**src/rtl/fib_age_arb_pkg.sv**
```systemverilog
// Shared FIB table geometry: address/entry widths, sweep depth and the age field placement.
package fib_age_arb_pkg;
  localparam int FIB_ASZ      = 8;
  localparam int FIB_ENTRIES  = 256;
  localparam int FIB_ENTRY_SZ = 64;
  localparam int FIB_AGE_LO   = 60;
  localparam int FIB_AGE_HI   = 63;
  localparam int FIB_AGE_W    = FIB_AGE_HI - FIB_AGE_LO + 1;
  localparam int FIB_MAX_AGE  = (1 << FIB_AGE_W) - 1;
endpackage

```
**src/rtl/fib_age_arb.sv**
```systemverilog
// FIB RAM port owner: lookup accesses take strict priority; a background sweeper
// decrements non-zero entry ages with read-modify-write on idle port cycles.
module fib_age_arb
  import fib_age_arb_pkg::*;
#(
  parameter int ASZ     = FIB_ASZ,
  parameter int ENTRIES = FIB_ENTRIES,
  parameter int ESZ     = FIB_ENTRY_SZ,
  parameter int AGE_LO  = FIB_AGE_LO,
  parameter int AGE_W   = FIB_AGE_W
) (
  input  logic           clk,
  input  logic           reset,
  input  logic           lk_rd_en,
  input  logic           lk_wr_en,
  input  logic [ASZ-1:0] lk_addr,
  input  logic [ESZ-1:0] lk_wdata,
  output logic [ESZ-1:0] lk_rdata,
  input  logic           age_tick,
  output logic           age_busy,
  output logic           age_done,
  output logic           age_overrun,
  output logic           ft_rd_en,
  output logic           ft_wr_en,
  output logic [ASZ-1:0] ft_addr,
  output logic [ESZ-1:0] ft_wdata,
  input  logic [ESZ-1:0] ft_rdata
);

  localparam logic [3:0] IDLE = 4'b0001;
  localparam logic [3:0] RD   = 4'b0010;
  localparam logic [3:0] MOD  = 4'b0100;
  localparam logic [3:0] WB   = 4'b1000;
  localparam logic [ASZ-1:0] LAST = ASZ'(ENTRIES - 1);

  logic [3:0]       state;
  logic [3:0]       state_nxt;
  logic [ASZ-1:0]   ctr;
  logic             pend;
  logic [ESZ-1:0]   hold;
  logic             age_done_q;
  logic             age_overrun_q;
  logic             port_free;
  logic             last;
  logic             hazard;
  logic             start;
  logic             sw_adv;
  logic             sw_rd;
  logic             sw_wr;
  logic [AGE_W-1:0] age_in;

  // Reset also withholds the port so an in-flight write-back is never issued.
  assign port_free = ~(lk_rd_en | lk_wr_en) & ~reset;
  assign age_in    = ft_rdata[AGE_LO +: AGE_W];
  assign last      = (ctr == LAST);
  assign hazard    = lk_wr_en & (lk_addr == ctr) & (state[2] | state[3]);
  assign start     = state[0] & age_tick & ~age_done_q;

  always_ff @(posedge clk) begin
    if (reset) begin
      state <= IDLE;
    end else begin
      state <= state_nxt;
    end
  end

  always_comb begin
    state_nxt = state;
    sw_adv    = 1'b0;
    if (state[0]) begin
      if (start) state_nxt = RD;
    end else if (state[1]) begin
      if (port_free) state_nxt = MOD;
    end else if (state[2]) begin
      state_nxt = WB;
    end else if (state[3]) begin
      if (!pend || port_free) begin
        sw_adv    = 1'b1;
        state_nxt = last ? IDLE : RD;
      end
    end
  end

  always_comb begin
    sw_rd    = state[1] & port_free;
    sw_wr    = state[3] & pend & port_free;
    age_busy = ~state[0] & ~reset;
  end

  always_ff @(posedge clk) begin
    if (reset) begin
      ctr           <= '0;
      pend          <= 1'b0;
      age_done_q    <= 1'b0;
      age_overrun_q <= 1'b0;
    end else begin
      age_done_q    <= sw_adv & last;
      // A tick in the age_done cycle is treated as arriving during the sweep.
      age_overrun_q <= age_tick & (~state[0] | age_done_q);
      if (start) begin
        ctr <= '0;
      end else if (sw_adv && !last) begin
        ctr <= ctr + 1'b1;
      end
      if (state[2]) begin
        pend <= (age_in != '0) & ~hazard;
      end else if (state[3] && hazard) begin
        pend <= 1'b0;
      end
    end
  end

  always_ff @(posedge clk) begin
    if (state[2]) begin
      hold                   <= ft_rdata;
      hold[AGE_LO +: AGE_W]  <= age_in - AGE_W'(1);
    end
  end

  always_comb begin
    ft_rd_en = lk_rd_en;
    ft_wr_en = lk_wr_en;
    ft_addr  = lk_addr;
    ft_wdata = lk_wdata;
    if (sw_rd) begin
      ft_rd_en = 1'b1;
      ft_addr  = ctr;
    end else if (sw_wr) begin
      ft_wr_en = 1'b1;
      ft_addr  = ctr;
      ft_wdata = hold;
    end
  end

  assign lk_rdata    = ft_rdata;
  assign age_done    = age_done_q;
  assign age_overrun = age_overrun_q;

endmodule
```
**config.mk**
```make
export PLATFORM = asap7
export DESIGN_NAME = fib_age_arb
export DESIGN_NICKNAME = d
export VERILOG_FILES = /design/src/rtl/fib_age_arb_pkg.sv /design/src/rtl/fib_age_arb.sv
export SDC_FILE = /design/constraint.sdc
export NUM_CORES = 1
export LEC_CHECK = 0
export BUFFER_PORTS_ARGS = -buffer_cell BUFx2_ASAP7_75t_R
export CELL_PAD_IN_SITES_DETAIL_PLACEMENT = 1
export CELL_PAD_IN_SITES_GLOBAL_PLACEMENT = 1
export CORE_MARGIN = 1
export CORE_UTILIZATION = 31
export CORNER = BC
export CTS_BUF_LIST = BUFx2_ASAP7_75t_R
export DETAILED_ROUTE_END_ITERATION = 6
export PLACE_DENSITY_LB_ADDON = 0.1
export REMOVE_ABC_BUFFERS = 1
export SLEW_MARGIN = 20
export SYNTH_ARGS = -nofsm -noshare
export SYNTH_HDL_FRONTEND = slang
export SYNTH_SLANG_ARGS = --single-unit
```
**constraint.sdc**
```tcl
# times in ps, capacitances in fF
create_clock -name clk -period 180 [get_ports clk]
set_input_delay 18 -clock clk [delete_from_list [all_inputs] [get_ports clk]]
set_output_delay 18 -clock clk [all_outputs]
set_load 2 [all_outputs]
```
* After elaboration in Yosys (flattened, before gate mapping) *
Cells that the tools add are included.

storage, ports and cells
  register bits after elaboration = 79
  input port bits = 141

cells by class
  add/subtract/negate cells = 2
  equality and inequality tests = 4
  multiplexer cells = 22
  bitwise logic cells = 20
  reduce and logical (&&, ||, !) cells = 9

operators by type and width
  operator                                                            number
  64-bit two-way mux                                                  2
  4-bit two-way mux                                                   7
  8-bit two-way mux                                                   2
  1-bit AND                                                           12
  1-bit two-way mux                                                   10
  8-bit by 1-bit adder with 8-bit output, second input constant       1
  8-bit equality test                                                 1
  8-bit equality test, second input constant                          1
  1-bit NOT                                                           5
  4-bit nonzero test                                                  1
  4-bit by 1-bit subtractor with 4-bit output, second input constant  1
  3-bit by 2-bit != test with 1-bit output, second input constant     1
  1-bit OR                                                            3
  1-bit logical AND                                                   2
  1-bit zero test                                                     2
  2-bit two-way mux                                                   1
  2-bit by 1-bit != test with 1-bit output, second input constant     1
  2-bit AND reduction                                                 1
  2-bit nonzero test                                                  1
  2-bit OR reduction                                                  1
  1-bit logical OR                                                    1

* Depth between registers and ports, before layout *
Gate-level depths: netlist of the first run.

  depth after elaboration = 10
  mapped depth = 7
  mapped depth without buffers = 5

* Least setup slack after synthesis of the first run *
No wires, ideal clock.

  path kind = register -> register
  start = reg ctr[2]
  end = reg ctr[0]
  library setup time = 15.0 ps
  data arrival time = 192.2 ps
  setup slack = -27.3 ps
  stages on the path, launching flop included = 6
  path buffers = 0
  period minus slack after synthesis = 207.3 ps
  path through = DFFHQNx1 > OR4x2 > OR5x2 > NAND3x2 > OA21x2 > OA21x2

between the ends
  cells in the longest elaborated chain, start to end = 3

ends and longest elaborated chain
  element                 RTL line            source
  start, declared         fib_age_arb.sv:38   logic [ASZ-1:0] ctr;
  start signal, assigned  fib_age_arb.sv:103  ctr <= ctr + 1'b1;
  8-bit equality test     fib_age_arb.sv:55   assign last = (ctr == LAST);
  1-bit zero test         fib_age_arb.sv:102  end else if (sw_adv && !last) begin
  1-bit logical AND       fib_age_arb.sv:102

Every way passes these cells.
A chain may end at the register's enable or synchronous reset.

* Worst setup path in the final report of the first run *
  start = reg state[3]
  end = out ft_wdata[55]

between the ends
  cells in the longest elaborated chain, start to end = 4

ends and longest elaborated chain
  element                 RTL line            source
  start, declared         fib_age_arb.sv:36   logic [3:0] state;
  start signal, assigned  fib_age_arb.sv:63   state <= state_nxt;
  1-bit AND (2 in a row)  fib_age_arb.sv:86   sw_wr = state[3] & pend & port_free;
  64-bit two-way mux      fib_age_arb.sv:128  end else if (sw_wr) begin
  64-bit two-way mux      fib_age_arb.sv:125  if (sw_rd) begin
  end, declared           fib_age_arb.sv:26   output logic [ESZ-1:0] ft_wdata,

Every way passes these cells.

==> results.json, run 1 <==
{
  "status": "finished, violations left",
  "violations": "setup timing",
  "tns_ps": -3602,
  "port-buffer-count": 281,
  "synth_cells": 544,
  "fp.dieW_um": 16.5,
  "dieArea_um2": 273,
  "crit_required_ps": 162,
  "setup_viol": 74,
  "finalCritPeriodShare": 1.30,
  "io_pins": 282,
  "ys_ff_latch": 79,
  "drv_slew": 0,
  "die_h_um": 16.5,
  "wl_per_cell_um": 1.92,
  "synth_top_area_cell": "DFFHQNx1",
  "critPathArrivalTime_ps": 217,
  "numCtsBuffers": 9,
  "via_per_inst": 5.90,
  "clkLatencyLatePin_ps": 48,
  "gp_congestion": 0.534,
  "ys_seq_area_frac": 0.352,
  "max_freq_mhz": 4260,
  "hold_violations": 0,
  "powerDensity_mw_per_mm2": 17800,
  "yosys_warnings": 1,
  "slowest_delay_ps": 42,
  "path_clk_slew_ps": 29,
  "grt_pass1_vias": 6283,
  "timing.final.ws_setup_ps": -54.8,
  "crit_fanout": 12,
  "p_leak_nw": 67.8,
  "post-route-min-period_ps": 235,
  "grt_usage": 0.0862,
  "crit_chain": "OR2x2 -> OR3x4 -> BUFx4f -> NOR2x1 -> AO21x1 -> BUFx2",
  "routed-via-count": 6145,
  "drt-total-wl_um": 2010,
  "netlist_area_um2": 65.4,
  "synth_comb_area_leader": "compound AO/OA/AOI/OAI gates",
  "final_layout_size_suffix_gt1_frac": 0.589,
  "cap_viol_max_count": 0,
  "htree_levels": 3,
  "synth_xor_area_frac": 0.0272,
  "core_um2": 207,
  "maxSlewHeadroom": 0.787,
  "cts_tree": "done",
  "route.antenna.remaining_nets": 0,
  "final_core_util": 0.491,
  "grt_max_degree": 35,
  "numClockSinks": 79,
  "place_hpwl_um": 1480,
  "worst_pin_slew_ps": 68.1,
  "start_util": 0.316,
  "synth_top_area_frac": 0.352,
  "yosys.area_share.simple": 0.244,
  "async_reset_ff_frac": 0,
  "dp_slack_ps": -9.32,
  "dr.pass1.iters": 2,
  "synth_area_leaders": "DFFHQNx1 35%, OAI21x1 12%, BUFx2 11%, AO21x1 11%, NOR2x1 10%",
  "rsz0062_at_grt": "yes",
  "yosysMostFrequentCell": "BUFx2",
  "irDropWorstVdd_v": 0.00448,
  "crit_type": "reg -> out",
  "grt_pass1_wl_um": 3000,
  "placed_area_um2": 85.5,
  "synth_cell_type_count": 28,
  "grt-ovfl-total": 0,
  "fin_nets": 1074,
  "timing.hold.ws_ps": 4.04,
  "critPathLaunchType": "register",
  "area_delta_synth_final_pct": 55.5,
  "diodes": 0,
  "drtIter0Drc": 107,
  "cp-end-kind": "output pin",
  "synthAdderAreaFrac": 0,
  "synth_compound_area_frac": 0.253,
  "hp-class": "in -> reg",
  "fp-row-count": 53,
  "fin_skew_ps": 3.66,
  "finish.instance_area_um2": 102,
  "crit_slowest_cell": "OR3x4",
  "synth_commonest_cells": "96 x BUFx2, 79 x AO21x1, 79 x DFFHQNx1, 76 x NOR2x1, 67 x NAND2x1",
  "drc_errors": 0,
  "clockBufferDepth": 2,
  "synthFlopType": "DFFHQNx1",
  "cts-root-buf": "BUFx2",
  "avgSynthCellArea_um2": 0.120
}
worst paths after layout:
check	from	to	slack, ps	cells after the start
max	state[3]	ft_wdata[55]	-55	6
min	ft_rdata[48]	hold[48]	4	5
max reg2reg	ctr[3]	ctr[0]	-2	5
min reg2reg	hold[51]	hold[51]	37	1
sequential cells by signal, summed over array words and instances (netlist names):
name         count
age_overrun      1
pend             1
ctr              8
age_done         1
hold            64
state            4
metrics by stage:
step	cells	power, mW
2_1_floorplan	444	1.25
3_3_place_gp	870	1.44
3_5_place_dp	870	1.45
4_1_cts	1022	1.81
5_1_grt	1042	1.88
6_report	1042	1.81
critical path, delay by kind of cell, from the launching register on:
kind / cells / cell delay (ps)
compound gates: 1 / 12
buf+inv: 2 / 38
simple gates: 3 / 73
flops: 1 / 41
logic make-up after synthesis:
group	after synthesis
buffers and inverters	115
AND/OR/NAND/NOR	177
AO/OA/AOI/OAI	162
XOR/XNOR	11
flip-flops	79
layout make-up:
class | count | area [um^2]
fill | 1529 | 105
timing repair buffer | 477 | 38.2
multi-input combinational | 351 | 35.7
sequential | 79 | 23.0
tap | 106 | 3.09
inverter | 15 | 0.700
clock buffer | 9 | 0.656
clock inverter | 5 | 0.335
repair_timing:
action	in CTS	in global routing
pin swaps	7	10
endpoints found under the setup margin	78	81
hold buffers	127	14
setup buffers	4	5
endpoints found under the hold margin	66	15
gates cloned	7	2
resized for setup	67	28
cells in the final DEF (no fill, tap or decap), drive strengths merged:
cell,synthesis,layout
AO21,79,79
NAND3,1,1
INV,15,20
AND2,4,4
AO32,1,1
DFFHQN,79,79
AND3,7,7
OR5,2,2
AOI21,4,4
OR3,11,12
AOI211,1,1
BUF,100,486
OA211,3,3
OAI21,66,66
NOR2,76,76
NAND2,67,67
AND4,3,3
OR4,4,4
OR2,2,2
XNOR2,11,11
OA21,8,8
report_power, final:
group / switching, mW / internal (mW) / total, mW / leakage, nW
logic: 0.177 / 0.279 / 0.457 / 55.8
registers: 0.144 / 0.903 / 1.05 / 11.4
clock network: 0.228 / 0.0791 / 0.307 / 0.603
layer usage:
layer  vias up  wire [um]  track usage
M1        2502          -            -
M2        3127        728        0.177
M3         349        916        0.170
M4         167        192       0.0334
M5           0        169       0.0421
M6           0          0            0
M7           -          0            0
Note: power is estimated with default switching activity, not from simulation.
==> run 2, diff against run 1 <==
CORE_UTILIZATION = 37   (was 31)
clock period = 270 ps   (was 180 ps; I/O delays follow)
==> run 2 against run 1 <==
Compared with the run above: the run now ends clean; core utilization is 4.9 points higher; via count is 4.4% lower; cell count is 7.6% lower; combinational power is 38% lower; hold slack worse by 0.11 ps; worst setup slack better by 65 ps; cell area is 8.9% lower; non-clock buffer count is 68 lower; wire length is 3.7% lower; largest power group unchanged.
==> results.json, run 2 (same netlist as run 1, synthesis figures left out) <==
{
  "crit_slowest_cell": "DFFHQNx1",
  "grt_pass1_vias": 6017,
  "final_layout_size_suffix_gt1_frac": 0.531,
  "place_hpwl_um": 1440,
  "grt-ovfl-total": 0,
  "route.antenna.remaining_nets": 0,
  "post-route-min-period_ps": 259,
  "hold_violations": 0,
  "port-buffer-count": 281,
  "wl_per_cell_um": 2.00,
  "max_freq_mhz": 3860,
  "htree_levels": 3,
  "finalPower_mw": 1.17,
  "via_per_inst": 6.10,
  "fin_skew_ps": 4.17,
  "largest_reg_flops": 64,
  "gp_congestion": 0.543,
  "drt-total-wl_um": 1930,
  "crit_chain": "OR2x2 -> OR3x4 -> BUFx12f -> NOR2x2 -> AO21x1 -> BUFx2",
  "drc_errors": 0,
  "tns_ps": 0,
  "status": "finished clean",
  "layout.cells.most_common": "BUFx2",
  "placed_area_um2": 82.7,
  "grt_usage": 0.0935,
  "cap_viol_max_count": 0,
  "routed-via-count": 5877,
  "drv_slew": 0,
  "fillers": 1359,
  "dr.pass1.iters": 3,
  "regMostFlops": "hold",
  "cp-end-kind": "output pin",
  "cts_tree": "done",
  "finalCritPeriodShare": 0.961,
  "route.layer.m2.wl_um": 672,
  "powerDensity_mw_per_mm2": 12600,
  "start_util": 0.381,
  "dieArea_um2": 234,
  "fp-row-count": 48,
  "core_um2": 171,
  "numClockSinks": 79,
  "numCtsBuffers": 9,
  "crit_type": "reg -> out",
  "irDropWorstVdd_v": 0.00297,
  "maxSlewHeadroom": 0.640,
  "worst_pin_slew_ps": 115,
  "layout_common_cells": "401 x BUFx2, 79 x DFFHQNx1, 78 x AO21x1",
  "grt_max_degree": 51,
  "p_leak_nw": 56.1,
  "crit_required_ps": 243,
  "diodes": 0,
  "wl_m4_um": 167,
  "critPathArrivalTime_ps": 232,
  "critPathLaunchType": "register",
  "hp-class": "in -> reg",
  "reg_top3": "hold (64), ctr (8), state (4)",
  "path_clk_slew_ps": 27,
  "setup_viol": 0,
  "clkLatencyLatePin_ps": 47,
  "fin_nets": 1007,
  "wl_m3_um": 915,
  "slowest_delay_ps": 47,
  "cts-root-buf": "BUFx2",
  "crit_fanout": 24,
  "clockBufferDepth": 2,
  "grt_pass1_wl_um": 2800,
  "finish.instance_area_um2": 92.7,
  "io_pins": 282,
  "die_h_um": 15.3,
  "drtIter0Drc": 89,
  "area_delta_synth_final_pct": 41.7,
  "fp.dieW_um": 15.3
}
-- run 2: cell types whose count changed in the layout (fill, tap and decap cells not counted) --
cell	change
BUFx3	-58
BUFx2	+7
NOR2x1	+21
INVx2	-1
BUFx6f	-12
AND4x1	+1
NOR2x2	-21
BUFx4	-1
OR3x2	+1
AND4x2	-1
BUFx12f	-4
INVx4	-1
-- run 2: routing by layer --
metal  vias to the layer above  share of wire  global-route usage
M1                        2369              -                   -
M2                        2961           0.35               0.187
M3                         358           0.47               0.192
M4                         189          0.087              0.0284
M5                           0          0.091              0.0496
M6                           0              0                   0
M7                           -              0                   0
-- run 2: final timing paths --
kind	startpoint	endpoint	slack, ps	depth (start not counted)
min reg2reg	hold[4]	hold[4]	37	1
min	ft_rdata[54]	hold[54]	4	4
max reg2reg	ctr[1]	ctr[0]	53	5
max	state[3]	ft_wdata[19]	11	6
-- run 2: timing repair --
action,4_1_cts,5_1_grt
pin swaps,1,2
endpoints found under the hold margin,63,25
hold buffers,86,25
setup endpoints to repair,60,62
gates resized for setup,0,9
setup buffers,1,3
gates cloned,1,1
-- run 2: metrics by stage --
step | setup slack, ps | util | cells | hold slack [ps]
floorplan | -241 | - | 444 | 21.7
global placement | 43.3 | 0.482 | 834 | 35.9
detailed placement | 42.0 | 0.482 | 834 | 36.2
CTS | 0.502 | 0.525 | 934 | 0.0194
global route | -0.133 | 0.540 | 963 | -0.400
finish | 10.6 | 0.540 | 963 | 3.93
-- run 2: power by group --
group          total, mW  internal (mW)  switching, mW
combinational      0.285          0.171          0.114
sequential         0.691          0.602         0.0892
clock              0.194         0.0491          0.144
total               1.17          0.822          0.348
-- run 2: critical path, delay by kind of cell, from the launching register on --
family / cells / cell delay (ps)
buffers and inverters: 2 / 38
AND/OR/NAND/NOR: 3 / 79
AO/OA/AOI/OAI: 1 / 13
flip-flops: 1 / 47
-- run 2: final cells by class --
cell class / instances / area, um^2 / area share
multi-input combinational: 352 / 34.6 / 0.373
clock buffer: 9 / 0.656 / 0.00708
inverter: 15 / 0.700 / 0.00755
clock inverter: 3 / 0.190 / 0.00205
tap: 96 / 2.80 / 0.0302
sequential: 79 / 23.0 / 0.249
timing repair buffer: 409 / 30.7 / 0.331
==> run 3, diff against run 2 <==
HOLD_SLACK_MARGIN = 5.0   (was unset)
RECOVER_POWER = 25   (was unset)
SKIP_CTS_REPAIR_TIMING = 1   (was unset)
==> run 3 against run 2 <==
Compared with the run above: cell count up 1.8%; register-to-register slack about the same; non-clock buffer count up 17; largest cell class unchanged; highest routed layer unchanged.
==> results.json, run 3 (same netlist as run 1, synthesis figures left out) <==
{
  "worstReg2RegEnd": "ctr[0]",
  "fp.dieW_um": 15.3,
  "reg_top3": "hold (64), ctr (8), state (4)",
  "crit_type": "reg -> out",
  "route.antenna.remaining_nets": 0,
  "timing.final.ws_setup_ps": 8.46,
  "port-buffer-count": 281,
  "placedCellCount": 834,
  "numClockSinks": 79,
  "numCtsBuffers": 9,
  "finalCritPeriodShare": 0.969,
  "clkLatencyLatePin_ps": 47,
  "clockBufferDepth": 2,
  "regToRegSetupSlack_ps": 54,
  "rsz0062_at_grt": "yes",
  "grt_pass1_vias": 5522,
  "worst_pin_slew_ps": 91.8,
  "finalPower_mw": 1.17,
  "grt_util_m3": 0.171,
  "p_int_mw": 0.826,
  "setup_viol": 0,
  "ff2ff_path_depth": 5,
  "fillers": 1380,
  "drc_errors": 0,
  "pwr-share-comb": 0.247,
  "use_m2": 0.173,
  "cts-root-buf": "BUFx2",
  "path_clk_slew_ps": 27,
  "regArea_um2": 23.0,
  "dieArea_um2": 234,
  "hold_violations": 0,
  "place_hpwl_um": 1440,
  "multi_input_area_um2": 34.5,
  "cp-end-kind": "output pin",
  "timing.hold.ws_ps": 12.5,
  "layout.cells.most_common": "BUFx2",
  "regMostFlops": "hold",
  "crit_start": "pend",
  "drt-total-wl_um": 1920,
  "top_usage_layer": "M2",
  "hp-class": "in -> reg",
  "clock_power_share": 0.164,
  "critPathBufInv": 2,
  "powerDensity_mw_per_mm2": 12500,
  "final_layout_size_suffix_gt1_frac": 0.538,
  "htree_levels": 3,
  "diodes": 0,
  "die_h_um": 15.3,
  "post-route-min-period_ps": 262,
  "grt-ovfl-total": 0,
  "dr.pass1.iters": 3,
  "area_delta_synth_final_pct": 43.5,
  "cp.depth": 6,
  "cts_tree": "done",
  "cap_viol_max_count": 0,
  "grt_max_degree": 51,
  "p_leak_nw": 57.0,
  "power.net_switching_mw": 0.348,
  "grt_pass1_wl_um": 2580,
  "via_per_inst": 6.03,
  "crit_required_ps": 243,
  "crit_slowest_cell": "DFFHQNx1",
  "critPathLaunchType": "register",
  "drv_slew": 0,
  "r2r-start": "ctr[1]",
  "irDropWorstVdd_v": 0.00318,
  "tns_ps": 0,
  "core_um2": 171,
  "layout_common_cells": "417 x BUFx2, 79 x DFFHQNx1, 78 x AO21x1",
  "crit_end": "ft_wdata[18]",
  "status": "finished clean",
  "drtIter0Drc": 115,
  "fin_nets": 1024,
  "maxSlewHeadroom": 0.713,
  "grt_usage": 0.0856,
  "layout.cells.non_filler": 980,
  "hp-start": "ft_rdata[63]",
  "largest_reg_flops": 64,
  "slowest_delay_ps": 46,
  "grt_util_m4": 0.0299,
  "crit_fanout": 24,
  "fp-row-count": 48,
  "dp_slack_ps": 42.0,
  "max_freq_mhz": 3820,
  "crit_chain": "OR2x2 -> OR3x4 -> BUFx12f -> NOR2x1 -> AO21x1 -> BUFx2",
  "crit_family": "simple AND/OR/NAND/NOR gates",
  "switching_share": 0.297,
  "wl_per_cell_um": 1.96,
  "routed-via-count": 5910,
  "start_util": 0.381,
  "seq_power_share": 0.589,
  "gp_congestion": 0.543,
  "fin_skew_ps": 4.35,
  "io_pins": 282,
  "critPathArrivalTime_ps": 235
}
-- run 3: layer usage --
metal	share of wire	wire, um	up-vias
M3	0.47	904	362
M4	0.087	168	188
M1	-	-	2403
M5	0.090	173	0
M2	0.35	676	2957
M7	0	0	-
M6	0	0	0
-- run 3: area by class of cell --
type / count / area share
multi-input combinational: 352 / 0.368
clock buffer: 9 / 0.00699
sequential: 79 / 0.245
timing repair buffer: 426 / 0.341
clock inverter: 3 / 0.00202
tap: 96 / 0.0298
inverter: 15 / 0.00746
-- run 3: worst min-delay path by stage --
stage / end / slack (ps) / depth (start not counted)
floorplan: state[3] / 22 / 1
global placement: hold[12] / 36 / 1
detailed placement: hold[4] / 36 / 1
CTS: hold[21] / -13 / 3
global route: hold[39] / 8 / 5
finish: pend / 13 / 3
-- run 3: stage by stage --
step | area (um^2) | util
2_1_floorplan | 57.9 | -
3_3_place_gp | 82.7 | 0.482
3_5_place_dp | 82.7 | 0.482
4_1_cts | 83.6 | 0.487
5_1_grt | 93.9 | 0.547
6_report | 93.9 | 0.547
-- run 3: power groups by stage --
stage / Combinational [mW] / Clock, mW / Sequential (mW)
2_1_floorplan: 0.131 / 0 / 0.703
3_3_place_gp: 0.246 / 0 / 0.709
3_5_place_dp: 0.250 / 0 / 0.711
4_1_cts: 0.250 / 0.199 / 0.692
5_1_grt: 0.304 / 0.212 / 0.698
6_report: 0.290 / 0.193 / 0.691
-- run 3: worst reg2reg max path: cells and delay by family (launching register included) --
| family | cells | stage delay (ps) |
|---|---|---|
| AND/OR/NAND/NOR | 3 | 119 |
| flip-flops | 1 | 56 |
| AO/OA/AOI/OAI | 2 | 36 |
